==> config.mk <==
export PLATFORM = ihp-sg13g2
export DESIGN_NAME = aes_pipe_scheduler_flat
export DESIGN_NICKNAME = d
export VERILOG_FILES = /design/src/rtl/aes_pipe_scheduler_pkg.sv /design/src/rtl/aes_pipe_scheduler_if.sv /design/src/rtl/aes_resp_fifo.sv /design/src/rtl/aes_pipe_scheduler.sv /design/src/flat_wrapper.sv
export SDC_FILE = /design/constraint.sdc
export NUM_CORES = 2
export LEC_CHECK = 0
export BUFFER_PORTS_ARGS = -buffer_cell sg13g2_buf_2
export CORE_ASPECT_RATIO = 0.7
export CORE_MARGIN = 22
export CORE_UTILIZATION = 60
export DETAILED_ROUTE_END_ITERATION = 8
export PLACE_DENSITY = 0.84
export SLEW_MARGIN = 20
export SYNTH_ARGS = -nofsm -noshare
export SYNTH_HDL_FRONTEND = slang
export SYNTH_HIERARCHICAL = 1
export SYNTH_SLANG_ARGS = --single-unit
==> constraint.sdc <==
create_clock -name clk_i -period 2.6 [get_ports clk_i]
set_clock_uncertainty 0.05 [all_clocks]
set_input_delay 0.26 -clock clk_i [delete_from_list [all_inputs] [get_ports clk_i]]
set_output_delay 0.26 -clock clk_i [all_outputs]
set_load 0.05 [all_outputs]
==> src/rtl/aes_pipe_scheduler_pkg.sv <==
// Shared types and constants for the AES pipeline scheduler.
package aes_pipe_scheduler_pkg;

    localparam int NUM_ROUNDS = 10;

    typedef logic [127:0] state_t;
    typedef logic [127:0] key_t;

    typedef enum logic {AES_ENC = 1'b0, AES_DEC = 1'b1} aes_mode_t;

    // Scheduler FSM encoding
    typedef logic [1:0] sched_state_t;
    localparam logic [1:0] ST_RUN   = 2'd0;
    localparam logic [1:0] ST_DRAIN = 2'd1;
    localparam logic [1:0] ST_HALT  = 2'd2;

    // Pick the core output that matches the block's direction.
    function automatic state_t sel_core_out(input aes_mode_t mode, input state_t enc, input state_t dec);
        return (mode == AES_DEC) ? dec : enc;
    endfunction

endpackage

==> src/rtl/aes_pipe_scheduler_if.sv <==
// Requester-side request bus and consumer-side response bus of the scheduler.
interface aes_pipe_scheduler_if #(
    parameter int NUM_REQ = 2,
    parameter int TAG_W   = 4
);
    import aes_pipe_scheduler_pkg::*;

    localparam int ID_W = $clog2(NUM_REQ);

    logic [NUM_REQ-1:0]            req_valid;
    logic [NUM_REQ-1:0]            req_ready;
    logic [NUM_REQ-1:0]            req_mode;
    state_t [NUM_REQ-1:0]          req_data;
    key_t [NUM_REQ-1:0]            req_key;
    logic [NUM_REQ-1:0][TAG_W-1:0] req_tag;

    logic                          rsp_valid;
    logic                          rsp_ready;
    state_t                        rsp_data;
    logic [ID_W-1:0]               rsp_id;
    logic [TAG_W-1:0]              rsp_tag;

    // Requesters and response consumer
    modport master (
        output req_valid, req_mode, req_data, req_key, req_tag, rsp_ready,
        input  req_ready, rsp_valid, rsp_data, rsp_id, rsp_tag
    );

    // Scheduler
    modport slave (
        input  req_valid, req_mode, req_data, req_key, req_tag, rsp_ready,
        output req_ready, rsp_valid, rsp_data, rsp_id, rsp_tag
    );
endinterface

==> src/rtl/aes_resp_fifo.sv <==
// Synchronous response FIFO; push and pop may coincide at any fill level.
module aes_resp_fifo #(
    parameter int  DEPTH = 16,
    parameter int  CNT_W = $clog2(DEPTH + 1),
    parameter type T     = logic
) (
    input  logic             clk_i,
    input  logic             rst_ni,
    input  logic             push_i,
    input  T                 wdata_i,
    input  logic             pop_i,
    output T                 rdata_o,
    output logic             empty_o,
    output logic [CNT_W-1:0] count_o
);
    localparam int AW = $clog2(DEPTH);

    T                 mem_q [DEPTH];
    logic [AW-1:0]    wr_q;
    logic [AW-1:0]    rd_q;
    logic [CNT_W-1:0] cnt_q;
    logic             do_pop;
    logic             full;

    assign empty_o = (cnt_q == '0);
    assign full    = (cnt_q == CNT_W'(DEPTH));
    assign count_o = cnt_q;
    assign do_pop  = pop_i && !empty_o;
    // Head is forced to zero when empty so stale storage never shows on the outputs
    assign rdata_o = empty_o ? T'('0) : mem_q[rd_q];

    // Storage needs no reset: only entries covered by the count are ever visible
    always_ff @(posedge clk_i) begin
        if (push_i) mem_q[wr_q] <= wdata_i;
    end

    // Pointers and occupancy; DEPTH is a power of two so pointers wrap naturally
    always_ff @(posedge clk_i or negedge rst_ni) begin
        if (!rst_ni) begin
            wr_q  <= '0;
            rd_q  <= '0;
            cnt_q <= '0;
        end else begin
            if (push_i) wr_q <= wr_q + 1'b1;
            if (do_pop) rd_q <= rd_q + 1'b1;
            case ({push_i, do_pop})
                2'b10:   cnt_q <= cnt_q + 1'b1;
                2'b01:   cnt_q <= cnt_q - 1'b1;
                default: cnt_q <= cnt_q;
            endcase
        end
    end

    // The issuer's credit check must make this unreachable
    a_no_overflow: assert property (@(posedge clk_i) disable iff (!rst_ni)
        !(push_i && full && !do_pop))
        else $error("push into full response FIFO");

endmodule

==> src/rtl/aes_pipe_scheduler.sv <==
// Round-robin scheduler sharing one fixed-latency AES encoder/decoder pair
// between NUM_REQ requesters, with sideband tracking and a credited response FIFO.
module aes_pipe_scheduler
    import aes_pipe_scheduler_pkg::*;
#(
    parameter int NUM_REQ    = 2,
    parameter int LATENCY    = NUM_ROUNDS,
    parameter int FIFO_DEPTH = 16,
    parameter int TAG_W      = 4
) (
    input  logic                clk_i,
    input  logic                rst_ni,
    aes_pipe_scheduler_if.slave bus,
    output state_t              core_in_o,
    output key_t                core_key_o,
    input  state_t              enc_out_i,
    input  state_t              dec_out_i,
    input  logic                flush_i,
    output logic                flush_done_o,
    output logic                busy_o
);
    localparam int ID_W  = $clog2(NUM_REQ);
    localparam int CNT_W = $clog2(FIFO_DEPTH + 1);
    localparam int SUM_W = CNT_W + 1;

    typedef struct packed {
        logic             vld;
        aes_mode_t        mode;
        logic [ID_W-1:0]  id;
        logic [TAG_W-1:0] tag;
    } sched_tag_t;

    typedef struct packed {
        state_t           data;
        logic [ID_W-1:0]  id;
        logic [TAG_W-1:0] tag;
    } rsp_entry_t;

    logic [ID_W-1:0]         rr_q;
    logic                    win_vld;
    logic [ID_W-1:0]         win_id;
    logic                    grant;
    logic [NUM_REQ-1:0]      ready;
    logic [CNT_W-1:0]        inflight_q;
    logic [CNT_W-1:0]        fifo_cnt;
    logic                    fifo_empty;
    logic [SUM_W-1:0]        used;
    logic                    drained;
    sched_state_t            state_q;
    sched_state_t            state_d;
    sched_tag_t [LATENCY-1:0] sb_q;
    sched_tag_t              sb_in;
    sched_tag_t              sb_out;
    logic                    push;
    logic                    pop;
    rsp_entry_t              push_entry;
    rsp_entry_t              head;

    // Requester index k slots after base, wrapping at NUM_REQ
    function automatic logic [ID_W-1:0] rr_slot(input logic [ID_W-1:0] base, input int k);
        int s;
        s = int'(base) + k;
        if (s >= NUM_REQ) s = s - NUM_REQ;
        return ID_W'(s);
    endfunction

    // Round-robin pick: first valid requester at or after rr_q
    always_comb begin
        win_vld = 1'b0;
        win_id  = '0;
        for (int k = 0; k < NUM_REQ; k++) begin
            if (!win_vld && bus.req_valid[rr_slot(rr_q, k)]) begin
                win_vld = 1'b1;
                win_id  = rr_slot(rr_q, k);
            end
        end
    end

    // Every in-flight block already owns a FIFO slot, since the cores cannot stall.
    // A flush request also blocks the grant in its own cycle so nothing slips in.
    assign used    = SUM_W'(fifo_cnt) + SUM_W'(inflight_q);
    assign grant   = win_vld && (used < SUM_W'(FIFO_DEPTH)) && (state_q == ST_RUN) && !flush_i;
    assign drained = (inflight_q == '0) && fifo_empty;

    // One-hot ready for the winner only
    always_comb begin
        ready         = '0;
        ready[win_id] = grant;
    end
    assign bus.req_ready = ready;

    assign core_in_o  = grant ? bus.req_data[win_id] : '0;
    assign core_key_o = grant ? bus.req_key[win_id]  : '0;

    // Pointer advances past the winner, and only when something was granted
    always_ff @(posedge clk_i or negedge rst_ni) begin
        if (!rst_ni)    rr_q <= '0;
        else if (grant) rr_q <= (win_id == ID_W'(NUM_REQ - 1)) ? '0 : win_id + 1'b1;
    end

    // Sideband rides alongside the core pipeline; the tail lines up with core output
    assign sb_in  = '{vld: grant, mode: aes_mode_t'(bus.req_mode[win_id]), id: win_id, tag: bus.req_tag[win_id]};
    assign sb_out = sb_q[LATENCY-1];

    // Shift the sideband every cycle; reset clears vld so stale core data is ignored
    always_ff @(posedge clk_i or negedge rst_ni) begin
        if (!rst_ni) begin
            sb_q <= '0;
        end else begin
            sb_q[0] <= sb_in;
            for (int s = 1; s < LATENCY; s++) sb_q[s] <= sb_q[s-1];
        end
    end

    assign push       = sb_out.vld;
    assign push_entry = '{data: sel_core_out(sb_out.mode, enc_out_i, dec_out_i), id: sb_out.id, tag: sb_out.tag};

    // In-flight count tracks the vld bits inside the sideband
    always_ff @(posedge clk_i or negedge rst_ni) begin
        if (!rst_ni) begin
            inflight_q <= '0;
        end else begin
            case ({grant, push})
                2'b10:   inflight_q <= inflight_q + 1'b1;
                2'b01:   inflight_q <= inflight_q - 1'b1;
                default: inflight_q <= inflight_q;
            endcase
        end
    end

    aes_resp_fifo #(
        .DEPTH (FIFO_DEPTH),
        .CNT_W (CNT_W),
        .T     (rsp_entry_t)
    ) u_fifo (
        .clk_i   (clk_i),
        .rst_ni  (rst_ni),
        .push_i  (push),
        .wdata_i (push_entry),
        .pop_i   (pop),
        .rdata_o (head),
        .empty_o (fifo_empty),
        .count_o (fifo_cnt)
    );

    assign bus.rsp_valid = !fifo_empty;
    assign pop           = bus.rsp_valid && bus.rsp_ready;
    assign bus.rsp_data  = head.data;
    assign bus.rsp_id    = head.id;
    assign bus.rsp_tag   = head.tag;

    // RUN -> DRAIN on flush, DRAIN -> HALT once empty, HALT -> RUN when flush drops
    always_comb begin
        state_d = state_q;
        case (state_q)
            ST_RUN:   if (flush_i) state_d = ST_DRAIN;
            ST_DRAIN: if (drained) state_d = ST_HALT;
            ST_HALT:  if (!flush_i) state_d = ST_RUN;
            default:  state_d = ST_RUN;
        endcase
    end

    // FSM state register
    always_ff @(posedge clk_i or negedge rst_ni) begin
        if (!rst_ni) state_q <= ST_RUN;
        else         state_q <= state_d;
    end

    assign flush_done_o = (state_q == ST_DRAIN) && drained;
    assign busy_o       = (inflight_q != '0) || !fifo_empty;

endmodule

==> src/flat_wrapper.sv <==
// flat-port wrapper written by rule: the top's interface ports become plain ports
module aes_pipe_scheduler_flat import aes_pipe_scheduler_pkg::*;
#(
    parameter int NUM_REQ    = 2,
    parameter int LATENCY    = NUM_ROUNDS,
    parameter int FIFO_DEPTH = 16,
    parameter int TAG_W      = 4
)
  (clk_i, rst_ni, core_in_o, core_key_o, enc_out_i, dec_out_i, flush_i, flush_done_o, busy_o, bus_req_valid, bus_req_mode, bus_req_data, bus_req_key, bus_req_tag, bus_rsp_ready, bus_req_ready, bus_rsp_valid, bus_rsp_data, bus_rsp_id, bus_rsp_tag);
  aes_pipe_scheduler_if #(.NUM_REQ(NUM_REQ), .TAG_W(TAG_W)) bus_i ();
  input  logic clk_i;
  input  logic rst_ni;
  output state_t core_in_o;
  output key_t core_key_o;
  input  state_t enc_out_i;
  input  state_t dec_out_i;
  input  logic flush_i;
  output logic flush_done_o;
  output logic busy_o;
  input wire logic [$bits(bus_i.req_valid)-1:0] bus_req_valid;
  input wire logic [$bits(bus_i.req_mode)-1:0] bus_req_mode;
  input wire logic [$bits(bus_i.req_data)-1:0] bus_req_data;
  input wire logic [$bits(bus_i.req_key)-1:0] bus_req_key;
  input wire logic [$bits(bus_i.req_tag)-1:0] bus_req_tag;
  input wire logic [$bits(bus_i.rsp_ready)-1:0] bus_rsp_ready;
  output wire logic [$bits(bus_i.req_ready)-1:0] bus_req_ready;
  output wire logic [$bits(bus_i.rsp_valid)-1:0] bus_rsp_valid;
  output wire logic [$bits(bus_i.rsp_data)-1:0] bus_rsp_data;
  output wire logic [$bits(bus_i.rsp_id)-1:0] bus_rsp_id;
  output wire logic [$bits(bus_i.rsp_tag)-1:0] bus_rsp_tag;
  assign bus_i.req_valid = bus_req_valid;
  assign bus_i.req_mode = bus_req_mode;
  assign bus_i.req_data = bus_req_data;
  assign bus_i.req_key = bus_req_key;
  assign bus_i.req_tag = bus_req_tag;
  assign bus_i.rsp_ready = bus_rsp_ready;
  assign bus_req_ready = bus_i.req_ready;
  assign bus_rsp_valid = bus_i.rsp_valid;
  assign bus_rsp_data = bus_i.rsp_data;
  assign bus_rsp_id = bus_i.rsp_id;
  assign bus_rsp_tag = bus_i.rsp_tag;
  aes_pipe_scheduler #(.NUM_REQ(NUM_REQ), .LATENCY(LATENCY), .FIFO_DEPTH(FIFO_DEPTH), .TAG_W(TAG_W)) u_core (.clk_i(clk_i), .rst_ni(rst_ni), .bus(bus_i), .core_in_o(core_in_o), .core_key_o(core_key_o), .enc_out_i(enc_out_i), .dec_out_i(dec_out_i), .flush_i(flush_i), .flush_done_o(flush_done_o), .busy_o(busy_o));
endmodule
Word-level counts from Yosys, hierarchy flattened:

Memory sizes are Yosys's and may differ from the RTL's.
Cells that the tools add are included.

* bits in registers: 91
* input bits: 784
* memory bits (writable): 2128
* output and inout bits: 394
* logic and storage cells: 128
* memories kept: 1

Memories
* u_core.u_fifo.mem_q: words 16, bits a word 133, rd ports 1, clocked after memory_dff 0, wr ports 1, line aes_resp_fifo.sv:18 `T mem_q [DEPTH];`

* add/subtract/negate cells: 11
* equal/unequal tests: 9
* reduce and logical (&&, ||, !) cells: 20
* bitwise logic cells: 1
* order comparisons: 7
* multiplexer cells: 33

Operators with widths (count)
* $mux W128: 7
* $mux W133: 1
* $pmux W5 S2: 2
* $mux W1: 16
* $add A5 B1 Y5 const B: 2
* $logic_not A5 Y1: 2
* $sub A5 B1 Y5 const B: 2
* $logic_and A1 B1 Y1: 9
* $add A4 B1 Y4 const B: 2
* $mux W4: 2
* $add A5 B5 Y6: 1
* $eq A2 B1 Y1 const B: 3
* $eq A2 B2 Y1 const B: 3
* $lt A1 B2 Y1 const B: 3
* $lt A6 B5 Y1 const B: 1
* $mux W2: 3
* $pmux W2 S3: 1
* $reduce_bool A5 Y1: 1
* $ne A2 B2 Y1 const B: 2
* $reduce_bool A2 Y1: 2
* $logic_not A1 Y1: 3
* $reduce_and A3 Y1: 1
* $add A1 B1 Y2 const B: 1
* $and A2 B2 Y2: 1
* other kinds (9): 10

Depth between registers and ports, before layout:

* depth after elaboration: 13
* depth in mapped cells: 13

Modules after synthesis:

The synthesis kept the hierarchy.

By module, submodules not included
* aes_resp_fifo: seq. area each 104885.0 µm², instances 1, cells each 6157, area an instance 183746.5 µm²
* aes_pipe_scheduler: seq. area each 3821.1 µm², instances 1, cells each 1138, area an instance 13814.8 µm²

Least setup slack after synthesis:

Ideal clock, no wire load.

* kind: register -> output
* start: reg u_core.u_fifo.cnt_q[2] (netlist: u_core/u_fifo/count_o[2])
* end: out flush_done_o
* path buffers: 2
* cell stages (with the launch flop): 10
* slack: 841 ps
* data arrival time: 1449 ps
* path through: dfrbpq_1 > buf_8 > nor3_2 > nand2_2 > buf_8 > inv_1 > inv_1 > nor4_1 > nand2_1 > nor2_1

* longest elaborated chain between the ends: 3

Ends and longest elaborated chain
* from (decl): line aes_resp_fifo.sv:21 `logic [CNT_W-1:0] cnt_q;`
* from (signal assigned): line aes_resp_fifo.sv:47 `2'b10: cnt_q <= cnt_q + 1'b1;`
* from (signal assigned): line aes_resp_fifo.sv:48 `2'b01: cnt_q <= cnt_q - 1'b1;`
* from (signal assigned): line aes_resp_fifo.sv:49 `default: cnt_q <= cnt_q;`
* $logic_not A5 Y1: line aes_resp_fifo.sv:25 `assign empty_o = (cnt_q == '0);`
* net u_core.fifo_empty: line aes_pipe_scheduler.sv:46 `logic fifo_empty;`
* $logic_and A1 B1 Y1: line aes_pipe_scheduler.sv:83 `assign drained = (inflight_q == '0) && fifo_empty;`
* $logic_and A1 B1 Y1: line aes_pipe_scheduler.sv:169 `assign flush_done_o = (state_q == ST_DRAIN) && drained;`
* to (decl): line flat_wrapper.sv:18 `output logic flush_done_o;`

The timed path passes the listed nets, and every way through them passes these cells.

Worst setup path after layout:

* start: in flush_i
* end: out core_in_o[116]

* longest elaborated chain between the ends: 3

Ends and longest elaborated chain
* from (decl): line flat_wrapper.sv:17 `input logic flush_i;`
* $logic_not A1 Y1: line aes_pipe_scheduler.sv:82 `assign grant = win_vld && (used < SUM_W'(FIFO_DEPTH)) && (state_q == ST_RUN) && !flush_i;`
* $logic_and A1 B1 Y1: line aes_pipe_scheduler.sv:82
* $mux W128: line aes_pipe_scheduler.sv:92 `assign core_in_o = grant ? bus.req_data[win_id] : '0;`
* to (decl): line flat_wrapper.sv:13 `output state_t core_in_o;`

No other way between the ends.

==> reports/summary.md <==
## Critical path
- **R2R Setup Slk** 380 ps
- **CP max FO** 8
- **arrival time reported for the critical path endpoint** 2270 ps
- **required time of the worst setup path** 2290 ps
- **startpoint types** input port
- **element type at the critical path end** primary output
- **Worst Path Class, Setup** input port to primary output

## Status
- **violations in the final reports** max-fanout violations
- **result of the run** complete, but fails checks

## Clock network
- **clock tree from TritonCTS** done
- **worst-case clock buffer depth** 4
- **H-Tree Depth** 6
- **clk sinks** 2219
- **master cell of the clock root buffer** sg13g2_buf_16
- **total CTS buffers** 359
- **later-pin clock latency in the skew report** 450 ps
- **clock transition at the registers of the reported paths** 20 ps

## Global routing
- **via count of the first global-routing pass** 78498
- **global-route wire length before repair** 705000 um
- **global route overflow** 0
- **largest net degree at the start of global routing** 17
- **total global-route track usage** 0.163
- **number of antenna violations at the first check in global routing** 5

## Timing
- **final setup slack of the worst path** 17.1 ps
- **peak clock frequency supported by timing** 387 MHz
- **actual slew at the worst max-slew pin** 947 ps
- **setup repair after global routing missed its margin** yes
- **pins over their fanout limit** 1
- **final worst path period share** 0.993
- **final hold slack** 134 ps
- **Final Max Tran Viols** 0
- **final-report hold violation count** 0
- **post-route setup TNS** 0 ps
- **number of failing setup endpoints in the final timing report** 0
- **shortest period the worst path allows** 2580 ps
- **relative slew slack** 0.622

## Route
- **post-detailed-route DRC marker count** 0
- **wire length on Metal2** 238000 um
- **detailed-routed wire length on Metal3** 238000 um
- **via total after detailed routing** 72314
- **Pre-Repair DR Iteration Count** 5
- **Avg Vias per Cell** 6.29
- **Detailed Route Iter0 Violations** 4686
- **Metal4 wirelength from detailed routing** 17800 um
- **final antenna-violating net count** 0
- **wire length per cell after detailed routing** 43.8 um
- **Detailed Route WL** 504000 um

## Final layout
- **antenna cells** 0
- **non-filler cells, final** 11503
- **area overhead of the layout relative to synthesis** 21.9%
- **total number of nets in the final design** 12246
- **fraction of layout instances using a drive strength above 1** 0.181

## Floorplanning
- **core region area** 326000 um^2
- **floorplan die width** 730 um
- **Initial Utilization** 0.605
- **number of tap instances** 0
- **std cell rows** 126
- **number of I/O pins** 1178
- **Die Ht** 524 um
- **die outline area** 383000 um^2

## Synth
- **Post-Synthesis Cell Area** 198000 um^2
- **average footprint of a synthesized cell** 27.1 um^2
- **number of instances in the synthesized netlist** 7295
- **sequential element share of the synthesized area** 0.550
- **count of different cell masters after synthesis** 34
- **flops & latches, synth** 2219
- **warnings from Yosys** 5

## Power
- **power consumption** 112 mW
- **power per cell area** 464 nW/um^2
- **Max IR drop VDD** 0.00896 V
- **P_leak** 7370 nW

## Placement
- **weighted congestion reported at the end of routability-driven placement** 0.755
- **detailed placement HPWL** 392000 um
- **placed cell count** 10982
- **pre-CTS worst setup slack** 64.4 ps
- **# port buffers** 1177

## Run
- **max-cap violation count** 0

## Hold path
- **class of the tightest hold or removal check** register to register

sequential cells by signal (all words and copies together), names as in the netlist:
register / flops
u_core/state_q: 2
u_core/inflight_q: 5
u_core/u_fifo/mem_q: 2128
u_core/sb_out: 1
u_core/sb_q: 63
u_core/rr_q: 1
u_core/push_entry: 5
u_core/push: 1
u_core/u_fifo/count_o: 5
u_core/u_fifo/rd_q: 4
u_core/u_fifo/wr_q: 4
per-stage QoR:
step            util  instance area, um^2
2_1_floorplan      -               213000
3_3_place_gp   0.674               220000
3_5_place_dp   0.674               220000
4_1_cts        0.736               240000
5_1_grt        0.738               241000
6_report       0.738               241000
kinds of logic (layout without fill, tap and decap cells):
family                 Yosys count  count (layout)  share of synthesized area
other                            1            2128                  0.0000367
buffers and inverters          859            2940                     0.0765
AND/OR/NAND/NOR                733             733                     0.0294
XOR/XNOR                        15              15                    0.00110
AO/OA/AOI/OAI                  670             670                     0.0321
flip-flops                    2219            2219                      0.550
multiplexers                  2798            2798                      0.311
timing repair:
item | CTS | global route
hold endpoints to repair | 99 | 0
resized for setup | 86 | 142
pin swaps | 7 | 15
setup buffers | 12 | 0
setup endpoints to repair | 193 | 225
hold buffers | 107 | 0
power breakdown:
group	switching (mW)	internal, mW	total (mW)
logic	11.1	13.8	24.9
registers	1.60	51.9	53.5
clock network	10.9	22.5	33.3
total	23.5	88.2	112
metal layers:
| metal | vias to the layer above | share of wire | global-route usage |
|---|---|---|---|
| Metal1 | 35068 | - | - |
| Metal2 | 34873 | 0.47 | 0.357 |
| Metal3 | 2138 | 0.47 | 0.285 |
| Metal4 | 235 | 0.035 | 0.00658 |
| Metal5 | - | 0.021 | 0.0113 |
placed cells by master (no fill, tap or decap), types with 5 or more instances in the layout:
| cell type | Yosys | routed |
|---|---|---|
| sg13g2_a21oi_1 | 392 | 364 |
| sg13g2_a21oi_2 | 2 | 30 |
| sg13g2_a22oi_1 | 136 | 136 |
| sg13g2_buf_1 | 328 | 799 |
| sg13g2_buf_16 | 130 | 415 |
| sg13g2_buf_2 | 90 | 1415 |
| sg13g2_buf_4 | 128 | 111 |
| sg13g2_buf_8 | 175 | 85 |
| sg13g2_dfrbpq_1 | 2219 | 2216 |
| sg13g2_dlygate4sd3_1 | 0 | 107 |
| sg13g2_inv_1 | 8 | 7 |
| sg13g2_mux2_1 | 2267 | 2267 |
| sg13g2_mux4_1 | 531 | 531 |
| sg13g2_nand2_1 | 522 | 522 |
| sg13g2_nand2b_1 | 7 | 7 |
| sg13g2_nand3_1 | 10 | 10 |
| sg13g2_nand3b_1 | 7 | 7 |
| sg13g2_nor2_1 | 13 | 12 |
| sg13g2_nor2_2 | 11 | 12 |
| sg13g2_nor2b_1 | 135 | 135 |
| sg13g2_nor3_2 | 6 | 6 |
| sg13g2_o21ai_1 | 138 | 138 |
| sg13g2_or2_1 | 5 | 5 |
| sg13g2_tiehi | 1 | 2128 |
| sg13g2_xnor2_1 | 10 | 10 |
| sg13g2_xor2_1 | 5 | 5 |
worst max-delay path: stages:
cell                  delay (ps)
sg13g2_dlygate4sd3_1         360
sg13g2_buf_2                 180
sg13g2_nor2_2                100
sg13g2_nand4_1               180
sg13g2_a21o_2                230
sg13g2_buf_4                 140
sg13g2_buf_1                 160
sg13g2_buf_1                 180
sg13g2_a21oi_2               240
sg13g2_buf_2                 220
layout make-up:
type	instances	area [um^2]
clock buffers	402	18200
fillers	12066	85500
inverters	8	45.4
multi-input cells	4216	73900
flip-flops and latches	2219	109000
tie cells	2128	15400
repair buffers	2530	24600
Yosys cell counts, drive strengths merged:
master / instances / area, um^2
a21o: 2 / 25.4
a21oi: 394 / 3590
a22oi: 136 / 1480
and2: 3 / 27.2
and4: 1 / 14.5
buf: 851 / 15100
dfrbpq: 2219 / 109000
inv: 8 / 43.5
mux2: 2267 / 41100
mux4: 531 / 20200
nand2: 525 / 3820
nand2b: 9 / 92.5
nand3: 10 / 90.7
nand3b: 7 / 88.9
nand4: 4 / 43.5
nor2: 24 / 214
nor2b: 136 / 1240
nor3: 7 / 107
nor4: 2 / 21.8
o21ai: 138 / 1250
or2: 5 / 45.4
tiehi: 1 / 7.26
xnor2: 10 / 145
xor2: 5 / 72.6
final timing paths:
check / depth (start not counted) / endpoint / from
setup / recovery: 10 / core_in_o[116] / flush_i
hold / removal: 0 / u_core/sb_q[33]$_DFF_PN0_ / u_core/sb_q[26]$_DFF_PN0_
setup reg to reg: 6 / u_core/u_fifo/mem_q[0][49]$_DFFE_PP_ / u_core/push$_DFF_PN0_
hold reg to reg: 0 / u_core/sb_q[33]$_DFF_PN0_ / u_core/sb_q[26]$_DFF_PN0_
max in group asynchronous: 5 / u_core/sb_q[1]$_DFF_PN0_ / rst_ni
min in group asynchronous: 2 / u_core/sb_q[35]$_DFF_PN0_ / rst_ni
Power figures use the tool's default switching activity.
